This design was run with a modified .lib file in place of the original IHP SG13G2 PDK's. Gate delays, capacitances and power were changed (see the excerpt below), so these are not the results of the original IHP SG13G2. The PDK's .lef, .gds and wire RC files are unchanged.

**config.mk**
```make
export PLATFORM = ihp-sg13g2
export DESIGN_NAME = conv1d_mac
export DESIGN_NICKNAME = d
export VERILOG_FILES = /design/src/rtl/conv1d_mac.sv
export SDC_FILE = /design/constraint.sdc
export NUM_CORES = 1
export LEC_CHECK = 0
export BUFFER_PORTS_ARGS = -buffer_cell sg13g2_buf_2
export CAP_MARGIN = 25
export CELL_PAD_IN_SITES_DETAIL_PLACEMENT = 1
export CELL_PAD_IN_SITES_GLOBAL_PLACEMENT = 2
export CORE_MARGIN = 20
export CORE_UTILIZATION = 38
export DETAILED_ROUTE_END_ITERATION = 8
export LIB_FILES = /design/modified/sg13g2_stdcell_typ_1p20V_25C.lib
export PLACE_DENSITY = 0.89
export SETUP_SLACK_MARGIN = 0.05
export SYNTH_ARGS = -nofsm -noshare
export SYNTH_HDL_FRONTEND = slang
export SYNTH_SLANG_ARGS = --single-unit
```
**constraint.sdc**
```tcl
create_clock -name clk -period 1.9 [get_ports clk]
set_input_delay 0.095 -clock clk [delete_from_list [all_inputs] [get_ports clk]]
set_output_delay 0.095 -clock clk [all_outputs]
set_load 0.1 [all_outputs]
```
**src/rtl/conv1d_mac.sv**
```systemverilog
// conv1d_mac: sequential 1D convolution (FIR) core.
// Shifts one signed sample per input handshake into a KLEN-deep window, then
// accumulates window*coef with a single multiplier over KLEN cycles and
// presents the sum on a valid/ready output.
//
// Ports:
//   clk        rising-edge clock
//   reset      asynchronous active-low reset
//   coef_we    coefficient write strobe (honoured only in IDLE)
//   coef_addr  coefficient index; values >= KLEN are ignored
//   coef_data  signed coefficient
//   in_valid   sample valid
//   in_ready   core can accept a sample (IDLE only)
//   in_data    signed sample
//   out_valid  result valid (OUT state)
//   out_ready  consumer accepts result
//   out_data   signed result, held until the next result is loaded
//   busy       high whenever the core is not IDLE
module conv1d_mac #(
  parameter int unsigned DATA_W = 8,
  parameter int unsigned COEF_W = 8,
  parameter int unsigned KLEN   = 5,
  parameter int unsigned ACC_W  = 19
) (
  input  logic              clk,
  input  logic              reset,
  input  logic              coef_we,
  input  logic [2:0]        coef_addr,
  input  logic [COEF_W-1:0] coef_data,
  input  logic              in_valid,
  output logic              in_ready,
  input  logic [DATA_W-1:0] in_data,
  output logic              out_valid,
  input  logic              out_ready,
  output logic [ACC_W-1:0]  out_data,
  output logic              busy
);

  localparam int unsigned ProdW = DATA_W + COEF_W;

  typedef enum logic [1:0] {StIdle, StMac, StOut} state_e;

  state_e                   state_q, state_d;
  logic signed [DATA_W-1:0] win_q  [KLEN];
  logic signed [COEF_W-1:0] coef_q [KLEN];
  logic signed [ACC_W-1:0]  acc_q, acc_d, out_q;
  logic [2:0]               idx_q;

  logic                     accept, last;
  logic signed [DATA_W-1:0] win_sel;
  logic signed [COEF_W-1:0] coef_sel;
  logic signed [ProdW-1:0]  prod;

  assign accept = in_valid && (state_q == StIdle);
  assign last   = (idx_q == 3'(KLEN - 1));

  // Tap select: idx never exceeds KLEN-1 while in MAC.
  always_comb begin
    win_sel  = '0;
    coef_sel = '0;
    for (int unsigned i = 0; i < KLEN; i++) begin
      if (idx_q == 3'(i)) begin
        win_sel  = win_q[i];
        coef_sel = coef_q[i];
      end
    end
  end

  // Size casts of signed operands sign-extend, giving a full-precision product.
  assign prod  = ProdW'(win_sel) * ProdW'(coef_sel);
  assign acc_d = acc_q + ACC_W'(prod);

  always_comb begin
    state_d = state_q;
    unique case (state_q)
      StIdle:  if (in_valid)  state_d = StMac;
      StMac:   if (last)      state_d = StOut;
      StOut:   if (out_ready) state_d = StIdle;
      default:                state_d = StIdle;
    endcase
  end

  always_ff @(posedge clk or negedge reset) begin
    if (!reset) begin
      state_q <= StIdle;
      acc_q   <= '0;
      out_q   <= '0;
      idx_q   <= '0;
      for (int unsigned i = 0; i < KLEN; i++) begin
        win_q[i]  <= '0;
        coef_q[i] <= '0;
      end
    end else begin
      state_q <= state_d;
      if (accept) begin
        win_q[0] <= in_data;
        for (int unsigned i = 1; i < KLEN; i++) begin
          win_q[i] <= win_q[i-1];
        end
        acc_q <= '0;
        idx_q <= '0;
      end else if (state_q == StMac) begin
        acc_q <= acc_d;
        idx_q <= idx_q + 3'd1;
        // Separate result register so out_data survives the next accept.
        if (last) out_q <= acc_d;
      end
      // Out-of-range addresses match no tap and are dropped.
      if ((state_q == StIdle) && coef_we) begin
        for (int unsigned i = 0; i < KLEN; i++) begin
          if (coef_addr == 3'(i)) coef_q[i] <= coef_data;
        end
      end
    end
  end

  assign in_ready  = (state_q == StIdle);
  assign out_valid = (state_q == StOut);
  assign busy      = (state_q != StIdle);
  assign out_data  = out_q;

endmodule

```
**ihp-sg13g2_excerpts/config.mk**
```make
# Some lines of ihp-sg13g2/config.mk
# The design's config.mk overrides what is set with ?=.
export DONT_USE_CELLS += \
sg13g2_lgcp_1 \
sg13g2_sighold \
sg13g2_slgcp_1 \
sg13g2_dfrbp_2
export CORE_MARGIN ?= 17.5
export PLACE_DENSITY ?= 0.65
export MIN_ROUTING_LAYER    ?= Metal2
export MAX_ROUTING_LAYER    ?= Metal5
```
**ihp-sg13g2_excerpts/tech.lef**
```lef
# Some lines of ihp-sg13g2/lef/sg13g2_tech.lef
LAYER Metal1
  TYPE ROUTING ;
  DIRECTION HORIZONTAL ;
  PITCH 0.42 ;
  WIDTH 0.16 ;
END Metal1
LAYER Metal2
  TYPE ROUTING ;
  DIRECTION VERTICAL ;
  PITCH 0.48 ;
  WIDTH 0.20 ;
END Metal2
LAYER Metal3
  TYPE ROUTING ;
  DIRECTION HORIZONTAL ;
  PITCH 0.42 ;
  WIDTH 0.20 ;
END Metal3
LAYER Metal4
  TYPE ROUTING ;
  DIRECTION VERTICAL ;
  PITCH 0.48 ;
  WIDTH 0.20 ;
END Metal4
LAYER Metal5
  TYPE ROUTING ;
  DIRECTION HORIZONTAL ;
  PITCH 0.42 ;
  WIDTH 0.20 ;
END Metal5
# Some lines of ihp-sg13g2/lef/sg13g2_stdcell.lef
SITE CoreSite
  CLASS CORE ;
  SIZE 0.48 BY 3.78 ;
END CoreSite
```
**ihp-sg13g2_excerpts/setRC.tcl**
```tcl
# Some lines of ihp-sg13g2/setRC.tcl
# Resistance in kohm and capacitance in pF, per um of wire. Final timing uses extracted values instead.
set_layer_rc -layer Metal2 -resistance 2.53519E-03 -capacitance 1.69121E-04
set_layer_rc -layer Metal3 -resistance 1.54329E-03 -capacitance 1.82832E-04
set_layer_rc -layer Metal4 -resistance 6.31424E-04 -capacitance 1.66454E-04
set_layer_rc -layer Metal5 -resistance 6.84051E-04 -capacitance 8.57431E-05
set_wire_rc -signal -resistance 2.07259E-03 -capacitance 1.73072E-04
set_wire_rc -clock -resistance 2.48603E-03 -capacitance 1.44812E-04
```
**ihp-sg13g2_excerpts/modified/cells.lib**
```liberty
/* modified .lib: these are not the original PDK's values */
/* An excerpt, not the whole library; the values are the modified ones that the flow read. Cells:
   for some kinds of gate, the type with the most instances after synthesis of run 1. It also covers
   part of the worst setup path after layout of run 1. Some of that path's arcs have their delay
   table, with only the index points near the path's slews and loads. Where several tables fit an
   arc's edges, the slowest sets its delay; tables that set no delay on this path are left out. The
   other tables are samples, cut to their first index points. Other cells, attributes and tables are
   omitted. */
/* /design/modified/sg13g2_stdcell_typ_1p20V_25C.lib (modified) */
library (sg13g2_stdcell_typ_1p20V_25C) {
  delay_model : table_lookup;
  capacitive_load_unit (1,pf);
  leakage_power_unit : "1pW";
  time_unit : "1ns";
  voltage_unit : "1V";
  input_threshold_pct_fall : 50;
  input_threshold_pct_rise : 50;
  nom_voltage : 1.2;
  output_threshold_pct_fall : 50;
  output_threshold_pct_rise : 50;
  slew_lower_threshold_pct_fall : 20;
  slew_lower_threshold_pct_rise : 20;
  slew_upper_threshold_pct_fall : 80;
  slew_upper_threshold_pct_rise : 80;
  power_lut_template (POWER_7x7ds1) {
    variable_1 : input_transition_time;
    variable_2 : total_output_net_capacitance;
  }
  lu_table_template (TIMING_DELAY_7x7ds1) {
    variable_1 : input_net_transition;
    variable_2 : total_output_net_capacitance;
  }
  power_lut_template (passive_POWER_7x1ds1) {
    variable_1 : input_transition_time;
  }
  cell (sg13g2_a21oi_1) {
    area : 9.072;
    cell_leakage_power : 155.689;
    pin (Y) {
      direction : "output";
      function : "!((A1*A2)+B1)";
      max_capacitance : 0.3;
    }
    pin (A1) {
      direction : "input";
      capacitance : 0.00286322;
      rise_capacitance : 0.00283662;
      fall_capacitance : 0.00288982;
    }
    pin (A2) {
      direction : "input";
      capacitance : 0.00289702;
      rise_capacitance : 0.00294103;
      fall_capacitance : 0.002853;
    }
    pin (B1) {
      direction : "input";
      capacitance : 0.00273438;
      rise_capacitance : 0.00280136;
      fall_capacitance : 0.0026674;
    }
  }
  cell (sg13g2_a221oi_1) {
    area : 14.5152;
    pin (Y) {
      direction : "output";
      function : "!((A1*A2)+(B1*B2)+C1)";
      max_capacitance : 0.3;
      timing () {
        related_pin : "B2";
        timing_sense : negative_unate;
        timing_type : combinational;
        when : "(A1 * !A2 * B1 * !C1)";
        cell_rise (TIMING_DELAY_7x7ds1) {
          index_1 ("0.0186, 0.0966");
          index_2 ("0.001, 0.0234, 0.039");
          values ( \
            "0.053668, 0.15345, 0.222077", \
            "0.0681335, 0.168795, 0.237588" \
          );
        }
      }
    }
    pin (A1) {
      direction : "input";
      capacitance : 0.00281822;
      rise_capacitance : 0.00279419;
      fall_capacitance : 0.00284226;
    }
    pin (A2) {
      direction : "input";
      capacitance : 0.00285235;
      rise_capacitance : 0.00289822;
      fall_capacitance : 0.00280648;
    }
    pin (B1) {
      direction : "input";
      capacitance : 0.0027783;
      rise_capacitance : 0.0027704;
      fall_capacitance : 0.00278621;
    }
    pin (B2) {
      direction : "input";
      capacitance : 0.00286956;
      rise_capacitance : 0.00293099;
      fall_capacitance : 0.00280814;
    }
    pin (C1) {
      direction : "input";
      capacitance : 0.0027131;
      rise_capacitance : 0.0027867;
      fall_capacitance : 0.00263951;
    }
  }
  cell (sg13g2_and2_1) {
    area : 9.072;
    cell_leakage_power : 107.336;
    pin (X) {
      direction : "output";
      function : "(A*B)";
      max_capacitance : 0.3;
      timing () {
        related_pin : "A";
        timing_sense : positive_unate;
        timing_type : combinational;
        cell_rise (TIMING_DELAY_7x7ds1) {
          index_1 ("0.0186, 0.0966, 0.174");
          index_2 ("0.001, 0.0234, 0.039");
          values ( \
            "0.0510491, 0.104013, 0.137664", \
            "0.0758351, 0.129549, 0.163141", \
            "0.0921005, 0.14645, 0.180217" \
          );
        }
      }
    }
    pin (A) {
      direction : "input";
      capacitance : 0.0021866;
      rise_capacitance : 0.00218816;
      fall_capacitance : 0.00218504;
    }
    pin (B) {
      direction : "input";
      capacitance : 0.00218106;
      rise_capacitance : 0.00222697;
      fall_capacitance : 0.00213516;
    }
  }
  cell (sg13g2_buf_1) {
    area : 7.2576;
    cell_leakage_power : 91.5631;
    pin (X) {
      direction : "output";
      function : "A";
      max_capacitance : 0.3;
    }
    pin (A) {
      direction : "input";
      capacitance : 0.00201442;
      rise_capacitance : 0.00204053;
      fall_capacitance : 0.0019883;
    }
  }
  cell (sg13g2_buf_2) {
    area : 9.072;
    pin (X) {
      direction : "output";
      function : "A";
      max_capacitance : 0.6;
      timing () {
        related_pin : "A";
        timing_sense : positive_unate;
        timing_type : combinational;
        cell_fall (TIMING_DELAY_7x7ds1) {
          index_1 ("0.0186, 0.0966");
          index_2 ("0.001, 0.0468");
          values ( \
            "0.0384601, 0.0772178", \
            "0.0613171, 0.100894" \
          );
        }
      }
    }
    pin (A) {
      direction : "input";
      capacitance : 0.00233114;
      rise_capacitance : 0.00237007;
      fall_capacitance : 0.00229221;
    }
  }
  cell (sg13g2_dfrbpq_1) {
    area : 48.9888;
    cell_leakage_power : 765.774;
    pin (Q) {
      direction : "output";
      function : "IQ";
      max_capacitance : 0.3;
    }
    pin (CLK) {
      direction : "input";
      capacitance : 0.00229883;
      rise_capacitance : 0.00246456;
      fall_capacitance : 0.00210549;
      internal_power () {
        rise_power (passive_POWER_7x1ds1) {
          index_1 ("0.0186, 0.0966");
          values ( \
            "0.00850604, 0.00820859" \
          );
        }
      }
    }
    pin (D) {
      direction : "input";
      capacitance : 0.00117828;
      rise_capacitance : 0.00116991;
      fall_capacitance : 0.00118667;
    }
    pin (RESET_B) {
      direction : "input";
      capacitance : 0.00422193;
      rise_capacitance : 0.00423017;
      fall_capacitance : 0.00421506;
    }
    ff (IQ,IQN) {
      clear : "RESET_B'";
      clocked_on : "CLK";
      next_state : "D";
    }
  }
  cell (sg13g2_dfrbpq_2) {
    area : 50.8032;
    pin (Q) {
      direction : "output";
      function : "IQ";
      max_capacitance : 0.6;
      timing () {
        related_pin : "CLK";
        timing_sense : non_unate;
        timing_type : rising_edge;
        cell_fall (TIMING_DELAY_7x7ds1) {
          index_1 ("0.0186, 0.0966");
          index_2 ("0.001, 0.0468");
          values ( \
            "0.108417, 0.14896", \
            "0.132842, 0.173338" \
          );
        }
      }
    }
    pin (CLK) {
      direction : "input";
      capacitance : 0.00230662;
      rise_capacitance : 0.00247263;
      fall_capacitance : 0.00211294;
    }
    pin (D) {
      direction : "input";
      capacitance : 0.00118132;
      rise_capacitance : 0.00117306;
      fall_capacitance : 0.00118959;
    }
    pin (RESET_B) {
      direction : "input";
      capacitance : 0.0042585;
      rise_capacitance : 0.0042671;
      fall_capacitance : 0.00425133;
    }
    ff (IQ,IQN) {
      clear : "RESET_B'";
      clocked_on : "CLK";
      next_state : "D";
    }
  }
  cell (sg13g2_inv_1) {
    area : 5.4432;
    cell_leakage_power : 70.5636;
    pin (Y) {
      direction : "output";
      function : "!(A)";
      max_capacitance : 0.3;
    }
    pin (A) {
      direction : "input";
      capacitance : 0.00252336;
      rise_capacitance : 0.0025689;
      fall_capacitance : 0.00247782;
    }
  }
  cell (sg13g2_inv_4) {
    area : 10.8864;
    pin (Y) {
      direction : "output";
      function : "!(A)";
      max_capacitance : 1.2;
      timing () {
        related_pin : "A";
        timing_sense : negative_unate;
        timing_type : combinational;
        cell_rise (TIMING_DELAY_7x7ds1) {
          index_1 ("0.0186, 0.0966");
          index_2 ("0.001, 0.0936");
          values ( \
            "0.0096918, 0.0489576", \
            "0.0180183, 0.0735579" \
          );
        }
      }
    }
    pin (A) {
      direction : "input";
      capacitance : 0.00987457;
      rise_capacitance : 0.0100516;
      fall_capacitance : 0.00969742;
    }
  }
  cell (sg13g2_mux2_1) {
    area : 18.144;
    cell_leakage_power : 263.583;
    pin (X) {
      direction : "output";
      function : "(!S*A0)+(S*A1)";
      max_capacitance : 0.3;
      timing () {
        related_pin : "A0";
        timing_sense : positive_unate;
        timing_type : combinational;
        cell_rise (TIMING_DELAY_7x7ds1) {
          index_1 ("0.0186, 0.0966");
          index_2 ("0.001, 0.0234, 0.039");
          values ( \
            "0.0388812, 0.0736365, 0.0954825", \
            "0.056359, 0.091278, 0.113171" \
          );
        }
      }
      internal_power () {
        related_pin : "S";
        rise_power (POWER_7x7ds1) {
          index_1 ("0.0186, 0.0966");
          index_2 ("0.001, 0.0234");
          values ( \
            "0.0061722, 0.00643101", \
            "0.00611009, 0.00635578" \
          );
        }
      }
    }
    pin (A0) {
      direction : "input";
      capacitance : 0.00300299;
      rise_capacitance : 0.00304885;
      fall_capacitance : 0.00295713;
    }
    pin (A1) {
      direction : "input";
      capacitance : 0.00311538;
      rise_capacitance : 0.00316105;
      fall_capacitance : 0.00306971;
    }
    pin (S) {
      direction : "input";
      capacitance : 0.00545433;
      rise_capacitance : 0.00550432;
      fall_capacitance : 0.00540435;
    }
  }
  cell (sg13g2_nand2_1) {
    area : 7.2576;
    cell_leakage_power : 95.0574;
    pin (Y) {
      direction : "output";
      function : "!(A*B)";
      max_capacitance : 0.3;
      timing () {
        related_pin : "B";
        timing_sense : negative_unate;
        timing_type : combinational;
        cell_fall (TIMING_DELAY_7x7ds1) {
          index_1 ("0.0186, 0.0966, 0.174");
          index_2 ("0.001, 0.0234");
          values ( \
            "0.0196341, 0.071778", \
            "0.0334289, 0.0924336", \
            "0.0414239, 0.109961" \
          );
        }
      }
    }
    pin (A) {
      direction : "input";
      capacitance : 0.00305909;
      rise_capacitance : 0.0031033;
      fall_capacitance : 0.00301487;
    }
    pin (B) {
      direction : "input";
      capacitance : 0.00315681;
      rise_capacitance : 0.00328179;
      fall_capacitance : 0.00303181;
    }
  }
  cell (sg13g2_nor2_1) {
    area : 7.2576;
    cell_leakage_power : 135.995;
    pin (Y) {
      direction : "output";
      function : "!(A+B)";
      max_capacitance : 0.3;
    }
    pin (A) {
      direction : "input";
      capacitance : 0.00304068;
      rise_capacitance : 0.00301218;
      fall_capacitance : 0.00306918;
    }
    pin (B) {
      direction : "input";
      capacitance : 0.00291906;
      rise_capacitance : 0.00299277;
      fall_capacitance : 0.00284534;
    }
  }
  cell (sg13g2_nor2_2) {
    area : 10.8864;
    pin (Y) {
      direction : "output";
      function : "!(A+B)";
      max_capacitance : 0.3;
      timing () {
        related_pin : "B";
        timing_sense : negative_unate;
        timing_type : combinational;
        cell_fall (TIMING_DELAY_7x7ds1) {
          index_1 ("0.0186, 0.0966");
          index_2 ("0.001, 0.0234");
          values ( \
            "0.0154105, 0.0371361", \
            "0.030134, 0.0678988" \
          );
        }
      }
    }
    pin (A) {
      direction : "input";
      capacitance : 0.00580332;
      rise_capacitance : 0.0057576;
      fall_capacitance : 0.00584904;
    }
    pin (B) {
      direction : "input";
      capacitance : 0.00560432;
      rise_capacitance : 0.00575112;
      fall_capacitance : 0.00545751;
    }
  }
  cell (sg13g2_o21ai_1) {
    area : 9.072;
    cell_leakage_power : 117.775;
    pin (Y) {
      direction : "output";
      function : "!((A1+A2)*B1)";
      max_capacitance : 0.3;
      timing () {
        related_pin : "B1";
        timing_sense : negative_unate;
        timing_type : combinational;
        when : "(!A1 * A2)";
        cell_rise (TIMING_DELAY_7x7ds1) {
          index_1 ("0.0186, 0.0966");
          index_2 ("0.001, 0.0234, 0.039");
          values ( \
            "0.0230659, 0.0913994, 0.137413", \
            "0.043993, 0.129585, 0.176599" \
          );
        }
      }
    }
    pin (A1) {
      direction : "input";
      capacitance : 0.00343898;
      rise_capacitance : 0.00353346;
      fall_capacitance : 0.0033445;
    }
    pin (A2) {
      direction : "input";
      capacitance : 0.00340741;
      rise_capacitance : 0.00359809;
      fall_capacitance : 0.00321673;
    }
    pin (B1) {
      direction : "input";
      capacitance : 0.00327382;
      rise_capacitance : 0.00336561;
      fall_capacitance : 0.00318203;
    }
  }
  cell (sg13g2_or2_1) {
    area : 9.072;
    cell_leakage_power : 111.448;
    pin (X) {
      direction : "output";
      function : "(A+B)";
      max_capacitance : 0.3;
      timing () {
        related_pin : "A";
        timing_sense : positive_unate;
        timing_type : combinational;
        cell_rise (TIMING_DELAY_7x7ds1) {
          index_1 ("0.0186, 0.0966, 0.174");
          index_2 ("0.001, 0.0234, 0.039");
          values ( \
            "0.0496027, 0.10766, 0.145881", \
            "0.0823068, 0.140825, 0.179092", \
            "0.103397, 0.16268, 0.200912" \
          );
        }
      }
    }
    pin (A) {
      direction : "input";
      capacitance : 0.00185156;
      rise_capacitance : 0.00184448;
      fall_capacitance : 0.00185864;
    }
    pin (B) {
      direction : "input";
      capacitance : 0.00172284;
      rise_capacitance : 0.00176172;
      fall_capacitance : 0.00168395;
    }
  }
  cell (sg13g2_xnor2_1) {
    area : 14.5152;
    cell_leakage_power : 185.029;
    pin (Y) {
      direction : "output";
      function : "!(A^B)";
      max_capacitance : 0.3;
      internal_power () {
        related_pin : "B";
        rise_power (POWER_7x7ds1) {
          index_1 ("0.0186, 0.0966, 0.174");
          index_2 ("0.001, 0.0234, 0.039");
          values ( \
            "0.00771602, 0.00768395, 0.0075089", \
            "0.00738895, 0.00754187, 0.00750471", \
            "0.00739436, 0.00755539, 0.00750205" \
          );
        }
      }
    }
    pin (A) {
      direction : "input";
      capacitance : 0.00444121;
      rise_capacitance : 0.00446743;
      fall_capacitance : 0.00441499;
    }
    pin (B) {
      direction : "input";
      capacitance : 0.00401976;
      rise_capacitance : 0.00403659;
      fall_capacitance : 0.00400294;
    }
  }
  cell (sg13g2_xor2_1) {
    area : 14.5152;
    pin (X) {
      direction : "output";
      function : "(A^B)";
      max_capacitance : 0.3;
      timing () {
        related_pin : "B";
        timing_sense : non_unate;
        timing_type : combinational;
        cell_fall (TIMING_DELAY_7x7ds1) {
          index_1 ("0.0966, 0.174");
          index_2 ("0.001, 0.0234");
          values ( \
            "0.0362587, 0.0933489", \
            "0.0459738, 0.113003" \
          );
        }
      }
    }
    pin (A) {
      direction : "input";
      capacitance : 0.00453876;
      rise_capacitance : 0.00459278;
      fall_capacitance : 0.00448474;
    }
    pin (B) {
      direction : "input";
      capacitance : 0.00405713;
      rise_capacitance : 0.00412125;
      fall_capacitance : 0.00399302;
    }
  }
}
```
# results with the modified .lib
# == Use of the excerpt's cells after synthesis of run 1 ==
# synth_cell_usage
lib_cell,count,area_um2
o21ai_1,147,1333.6
nand2_1,146,1059.6
dfrbpq_1,123,6025.6
mux2_1,118,2141.0
xnor2_1,118,1712.8
nor2_1,101,733.0
a21oi_1,88,798.3
buf_1,76,551.6
a221oi_1,31,450.0
xor2_1,29,420.9
buf_2,28,254.0
and2_1,20,181.4
inv_1,18,98.0
or2_1,16,145.2
nor2_2,3,32.7
types not in the excerpt (24),294,3406.1
all cells,1356,19343.8

# == Slew, load and delay along the final worst setup path of run 1 ==
# With extracted wires. A load is pins plus wire; the timer also models wire resistance, so a delay can differ from the table's value at that load.
# layout_launch
path_type,flip-flop to flip-flop
launch_clk_at_ns,0.2057
# layout_path_arcs
lib_cell,pins,edges,wire_delay_in_ns,in_slew_ns,load_pF,arc_delay_ns
dfrbpq_2,CLK to Q,rise to fall,0.0000,0.0180,0.0258,0.1301
buf_8,A to X,fall to fall,0.0002,0.0338,0.0328,0.0511
buf_2,A to X,fall to fall,0.0007,0.0173,0.0304,0.0627
inv_4,A to Y,fall to rise,0.0006,0.0368,0.0610,0.0387
buf_2,A to X,rise to rise,0.0015,0.0414,0.0465,0.0854
o21ai_1,B1 to Y,rise to fall,0.0019,0.0642,0.0157,0.0985
a21oi_1,A2 to Y,fall to rise,0.0002,0.0950,0.0156,0.0857
buf_4,A to X,rise to rise,0.0002,0.0775,0.0321,0.0804
buf_1,A to X,rise to rise,0.0003,0.0308,0.0346,0.0952
nand2_1,B to Y,rise to fall,0.0008,0.0924,0.0192,0.0803
buf_1,A to X,fall to fall,0.0002,0.0718,0.0203,0.0775
o21ai_1,A2 to Y,fall to rise,0.0004,0.0451,0.0039,0.0786
[... 3 more ...],-,-,-,-,-,-
o21ai_1,A2 to Y,rise to fall,0.0001,0.0306,0.0128,0.0821
a221oi_1,B2 to Y,fall to rise,0.0003,0.0826,0.0160,0.1327
buf_1,A to X,rise to rise,0.0003,0.1288,0.0050,0.0652
xnor2_1,A to Y,rise to rise,0.0000,0.0212,0.0182,0.0831
nand3_1,B to Y,rise to fall,0.0001,0.0928,0.0071,0.0654
o21ai_1,B1 to Y,fall to rise,0.0001,0.0478,0.0076,0.0531
buf_1,A to X,rise to rise,0.0001,0.0958,0.0268,0.0995
nor2_2,B to Y,rise to fall,0.0006,0.0729,0.0124,0.0423
buf_2,A to X,fall to fall,0.0002,0.0282,0.0079,0.0471
o21ai_1,A1 to Y,fall to rise,0.0002,0.0160,0.0098,0.1122
xor2_1,B to X,rise to fall,0.0001,0.1130,0.0116,0.0662
o21ai_1,A1 to Y,fall to rise,0.0002,0.0509,0.0120,0.1374
# layout_capture
arrival_time_ns,2.4288
required_ns,2.0092
path_slack_ns,-0.4196

# results with the modified .lib
==> flow_metrics.tcl, run 1 <==
set metrics [dict create \
    status "complete, but fails checks" \
    violations "fanout limit, setup timing" \
    pre_cts_slack_ns -0.209 \
    synth_area_leader_cell "dfrbpq_1" \
    clock.fmax_mhz 431 \
    yosysWarnings 1 \
    grt_pass1_vias 12700 \
    hold_class "primary input to register" \
    fin_crit_ns 2.32 \
    worstRegToRegCells 26 \
    hold-path-cell-count 2 \
    ys_ff_latch 123 \
    r2r_start "idx_q[1]" \
    grt_max_degree 17 \
    endpoint_kind "register" \
    post-synth-top-count-cell "o21ai_1" \
    maxSlewViolCount 0 \
    postRouteAntennaNets 0 \
    synth_top_area_share_pct 31.2 \
    grt_pass1_wl_mm 97.1 \
    start_util_pct 39.2 \
    via_count 13500 \
    fin_setup_tns_ns -4.41 \
    timing.final.crit_share_pct 122 \
    portBuffers 45 \
    synthCells 1356 \
    ioPinCount 46 \
    crit_type "register to register" \
    die_w_um 266 \
    diodes 0 \
    rsz0062_at_grt "yes" \
    clockBufferDepth 3 \
    core-area_um2 49400 \
    setup_violations 22 \
    drt_wl_total_mm 70.4 \
    synth_commonest_cells "o21ai_1, nand2_1, dfrbpq_1, mux2_1, xnor2_1" \
    track_usage_pct 12.0 \
    die_y_um 266 \
    placementRows 58 \
    clk_pin_slew_ns 0.02 \
    gr-total-overflow 0 \
    drtIter0Drc 1385 \
    cts.sinks 123 \
    crit_arrival_ns 2.43 \
    cts_buffers 49 \
    yosys.cell_types.count 39 \
    hpwl_mm 40.6 \
    slew_headroom_pct 81.7 \
    post-route-util_pct 50.4 \
    netlist_area_um2 19300 \
    cts_tree "done" \
    gp_congestion 0.508 \
    drv_fanout 1 \
    worst_pin_slew_ns 0.459 \
    final_nets 1887 \
    drv_cap 0 \
    syn_nets 1380 \
    tap_cells 0 \
    cp-endpoint "acc_q[17]" \
    cp.required_ns 2.01 \
    fin_hold_ws_ns 0.0194 \
    antenna_found_initial 0 \
    first_pass_iters 5 \
    insertion_delay_ns 0.21 \
    ys_seq_area_share_pct 31.2 \
    synth.top_cells.by_area "dfrbpq_1, mux2_1, xnor2_1" \
    cp_max_fo 8 \
    reg2reg_setup_slack_ns -0.42 \
    fin_ws_ns -0.420 \
    vias_per_cell 7.22 \
    clk_root_buffer_cell "buf_8" \
    worstReg2RegEnd "acc_q[17]" \
    drc 0 \
    cp-startpoint "idx_q[1]" \
    dieArea_um2 70600 \
    start_kind "register" \
    ys.flop_type "dfrbpq_1" \
    drive_gt1_share_pct 16.2 \
    skew_ns 0.00816 \
    area.growth.synth_to_final_pct 28.6 \
    post_drt_wl_per_cell_um 37.7 \
    hold_viol 0 \
    avgSynthCellArea_um2 14.3 \
    htree_levels 5 \
]
==> critical path, cell delays in order, from the launching register on <==
cell	delay (ns)
dfrbpq_2	0.13
buf_8	0.05
buf_2	0.06
inv_4	0.04
buf_2	0.09
o21ai_1	0.10
a21oi_1	0.09
buf_4	0.08
buf_1	0.10
nand2_1	0.08
buf_1	0.08
o21ai_1	0.08
a21oi_1	0.03
o21ai_1	0.16
buf_1	0.08
o21ai_1	0.08
a221oi_1	0.13
buf_1	0.07
xnor2_1	0.08
nand3_1	0.07
o21ai_1	0.05
buf_1	0.10
nor2_2	0.04
buf_2	0.05
o21ai_1	0.11
xor2_1	0.07
o21ai_1	0.14
==> area by class of cell <==
type                    instances  area, um^2
fillers                      3533       24500
clock buffers                  54        1550
multi-input cells            1087       12200
flip-flops and latches        123        6030
repair buffers                582        5000
inverters                      20         120
==> sequential cells by signal (all words and copies together), names as in the netlist <==
register and cells:
coef_q 40, idx_q 3, state_q 2, acc_q 19, win_q 40, out_data 19
==> how the worst min path moves through the flow <==
stage	start	endpoint	slack, ns
2_1_floorplan	reset	acc_q[0]	0.16
4_1_cts	coef_data[7]	coef_q[23]	0.002
6_report	coef_data[1]	coef_q[17]	0.02
3_3_place_gp	out_data[15]	out_data[15]	0.17
5_1_grt	coef_data[1]	coef_q[33]	0.009
3_5_place_dp	out_data[16]	out_data[16]	0.18
==> layout by cell type, fill, tap and decap left out, types with 11 or more instances in the layout <==
master,n
buf_4,19
nor2_1,90
and2_1,15
inv_1,16
buf_16,16
nor2_2,14
buf_2,141
a22oi_1,36
xnor2_1,118
nand3_1,68
o21ai_1,147
nand4_1,17
mux2_1,117
dfrbpq_1,120
dlygate4sd3_1,11
buf_8,51
a21o_1,41
a221oi_1,31
a21oi_1,78
buf_1,398
nor3_1,13
xor2_1,29
a21oi_2,14
or2_1,16
nand2b_1,13
nor2b_1,15
nand2_1,140
==> cells by family (layout without fill, tap and decap cells) <==
logic type / after synthesis / in the layout / synth area share [%]
buffers and inverters: 146 / 656 / 7.09
flip-flops: 123 / 123 / 31.2
AO/OA/AOI/OAI: 349 / 349 / 18.5
XOR/XNOR: 147 / 147 / 11.0
multiplexers: 118 / 118 / 11.1
AND/OR/NAND/NOR: 473 / 473 / 21.2
==> stage by stage <==
step	instance area, um^2	instances
2_1_floorplan	19300	1356
3_3_place_gp	22000	1705
3_5_place_dp	22000	1705
4_1_cts	24300	1816
5_1_grt	24900	1866
6_report	24900	1866
==> repair_timing <==
| action | 4_1_cts | 5_1_grt |
|---|---|---|
| endpoints found under the hold margin | 11 | 1 |
| pin swaps | 76 | 85 |
| resized for setup | 52 | 40 |
| hold buffers | 10 | 1 |
| endpoints found under the setup margin | 22 | 22 |
| setup buffers | 47 | 49 |
==> metal layers <==
metal	up-vias	global-route usage, %	wire length (um)
Metal1	5847	-	-
Metal3	1114	15.9	26000
Metal4	23	1.97	9690
Metal2	6489	32.1	34600
Metal5	-	0	141
Power of run 1 is left out: the tool's default activity adds up to more than one toggle a clock period on the data nets, which glitch-free logic cannot reach.
==> inputs of run 2 (changes only) <==
--- a/config.mk
+++ b/config.mk
@@ -14,6 +14,7 @@
 export DETAILED_ROUTE_END_ITERATION = 8
 export LIB_FILES = /design/modified/sg13g2_stdcell_typ_1p20V_25C.lib
 export PLACE_DENSITY = 0.89
+export REMOVE_ABC_BUFFERS = 1
 export SETUP_SLACK_MARGIN = 0.05
 export SYNTH_ARGS = -nofsm -noshare
 export SYNTH_HDL_FRONTEND = slang
# results with the modified .lib
==> flow_metrics.tcl, run 2 (synthesis gave the netlist of run 1 again) <==
set metrics [dict create \
    status "complete, but fails checks" \
    violations "fanout limit, setup timing" \
    setup_violations 20 \
    crit_type "register to register" \
    layout_common_cells "buf_1, o21ai_1, buf_2" \
    topRoutingLayerUsed "Metal5" \
    final_nets 1868 \
    slew_headroom_pct 83.0 \
    grt_max_degree 17 \
    grt_pass1_wl_mm 82.5 \
    postRouteAntennaNets 0 \
    cp_max_fo 7 \
    area.growth.synth_to_final_pct 27.8 \
    hpwl_mm 39.0 \
    diodes 0 \
    insertion_delay_ns 0.21 \
    drt_wl_total_mm 56.0 \
    via_count 12000 \
    die_w_um 266 \
    dpl_cell_area_um2 21800 \
    clock.fmax_mhz 465 \
    tap_cells 0 \
    worst_pin_slew_ns 0.425 \
    core-area_um2 49400 \
    crit_top_cell "buf_2" \
    start_util_pct 39.2 \
    gr-total-overflow 0 \
    antenna_found_initial 0 \
    hold_class "primary input to register" \
    endpoint_kind "register" \
    vias_per_cell 6.51 \
    portBuffers 45 \
    cp.required_ns 2.03 \
    track_usage_pct 9.94 \
    dr_wl_metal3_mm 22.3 \
    placementRows 58 \
    htree_levels 5 \
    cp_slowest_cell "dfrbpq_2" \
    fin_crit_ns 2.15 \
    crit_arrival_ns 2.28 \
    wl_metal4_mm 3.78 \
    rsz0062_at_grt "yes" \
    start_kind "register" \
    clk_root_buffer_cell "buf_8" \
    drv_fanout 1 \
    cts_tree "done" \
    routedLengthmetal2_mm 29.9 \
    layout_commonest_cell "buf_1" \
    die_y_um 266 \
    largestRegisters "coef_q (40), win_q (40)" \
    fin_ws_ns -0.249 \
    maxSlewViolCount 0 \
    drtIter0Drc 754 \
    first_pass_iters 5 \
    max_stage_delay_ns 0.14 \
    cts.sinks 123 \
    drive_gt1_share_pct 15.4 \
    clockBufferDepth 3 \
    clk_pin_slew_ns 0.02 \
    timing.final.crit_share_pct 113 \
    skew_ns 0.0115 \
    reg2reg_setup_slack_ns -0.25 \
    drv_cap 0 \
    drc 0 \
    hold_viol 0 \
    ioPinCount 46 \
    dieArea_um2 70600 \
    design_area_um2 24700 \
    post_drt_wl_per_cell_um 30.3 \
    cts_buffers 49 \
    gp_congestion 0.496 \
    grt_pass1_vias 11900 \
]
run 2: cell count changes in the layout (fill, tap and decap cells not counted), sizes merged:
cell,delta
buf,-26
dlygate4sd3,+7
run 2: critical path, delay by kind of cell, from the launching register on:
family,cells,cell delay [ns]
compound gates,10,0.74
flops,1,0.14
xor+xnor,4,0.30
simple gates,6,0.42
buf+inv,9,0.46
run 2: area by class of cell:
| cell class | instances | area [um^2] |
|---|---|---|
| Fill cell | 3583 | 24600 |
| Multi-Input combinational cell | 1087 | 12100 |
| Sequential cell | 123 | 6030 |
| Timing Repair Buffer | 563 | 4920 |
| Clock buffer | 54 | 1550 |
| Inverter | 20 | 112 |
run 2: what timing repair did:
action                                  4_1_cts  5_1_grt
setup buffers                                53       39
gates resized for setup                      43       30
endpoints found under the hold margin        39        0
gates cloned                                  0        0
hold buffers                                 18        0
endpoints found under the setup margin       18       22
pin swaps                                    70       57
run 2: final timing paths:
check,cells after the start,start,end
max reg2reg,29,idx_q[0],acc_q[17]
max in group asynchronous,5,reset,out_data[18]
min,3,in_valid,win_q[39]
max,29,idx_q[0],acc_q[17]
min reg2reg,2,out_data[10],out_data[10]
min in group asynchronous,2,reset,win_q[36]
run 2: routing by layer:
| metal | track usage, % | vias to the layer above |
|---|---|---|
| Metal5 | 0 | - |
| Metal4 | 0.726 | 4 |
| Metal3 | 14.4 | 490 |
| Metal2 | 25.9 | 5704 |
| Metal1 | - | 5828 |
run 2: per-stage QoR:
step	util (%)	instances	setup TNS [ns]	setup slack [ns]	hold WS (ns)
2_1_floorplan	-	1230	-3.64	-0.278	0.158
3_3_place_gp	44.3	1683	-0.664	-0.104	0.175
3_5_place_dp	44.3	1683	-1.38	-0.173	0.177
4_1_cts	49.2	1808	-0.558	-0.0651	0.0370
5_1_grt	50.1	1847	-6.07	-0.416	0.0480
6_report	50.1	1847	-3.07	-0.249	0.0643
Power of run 2 is left out for the same reason.
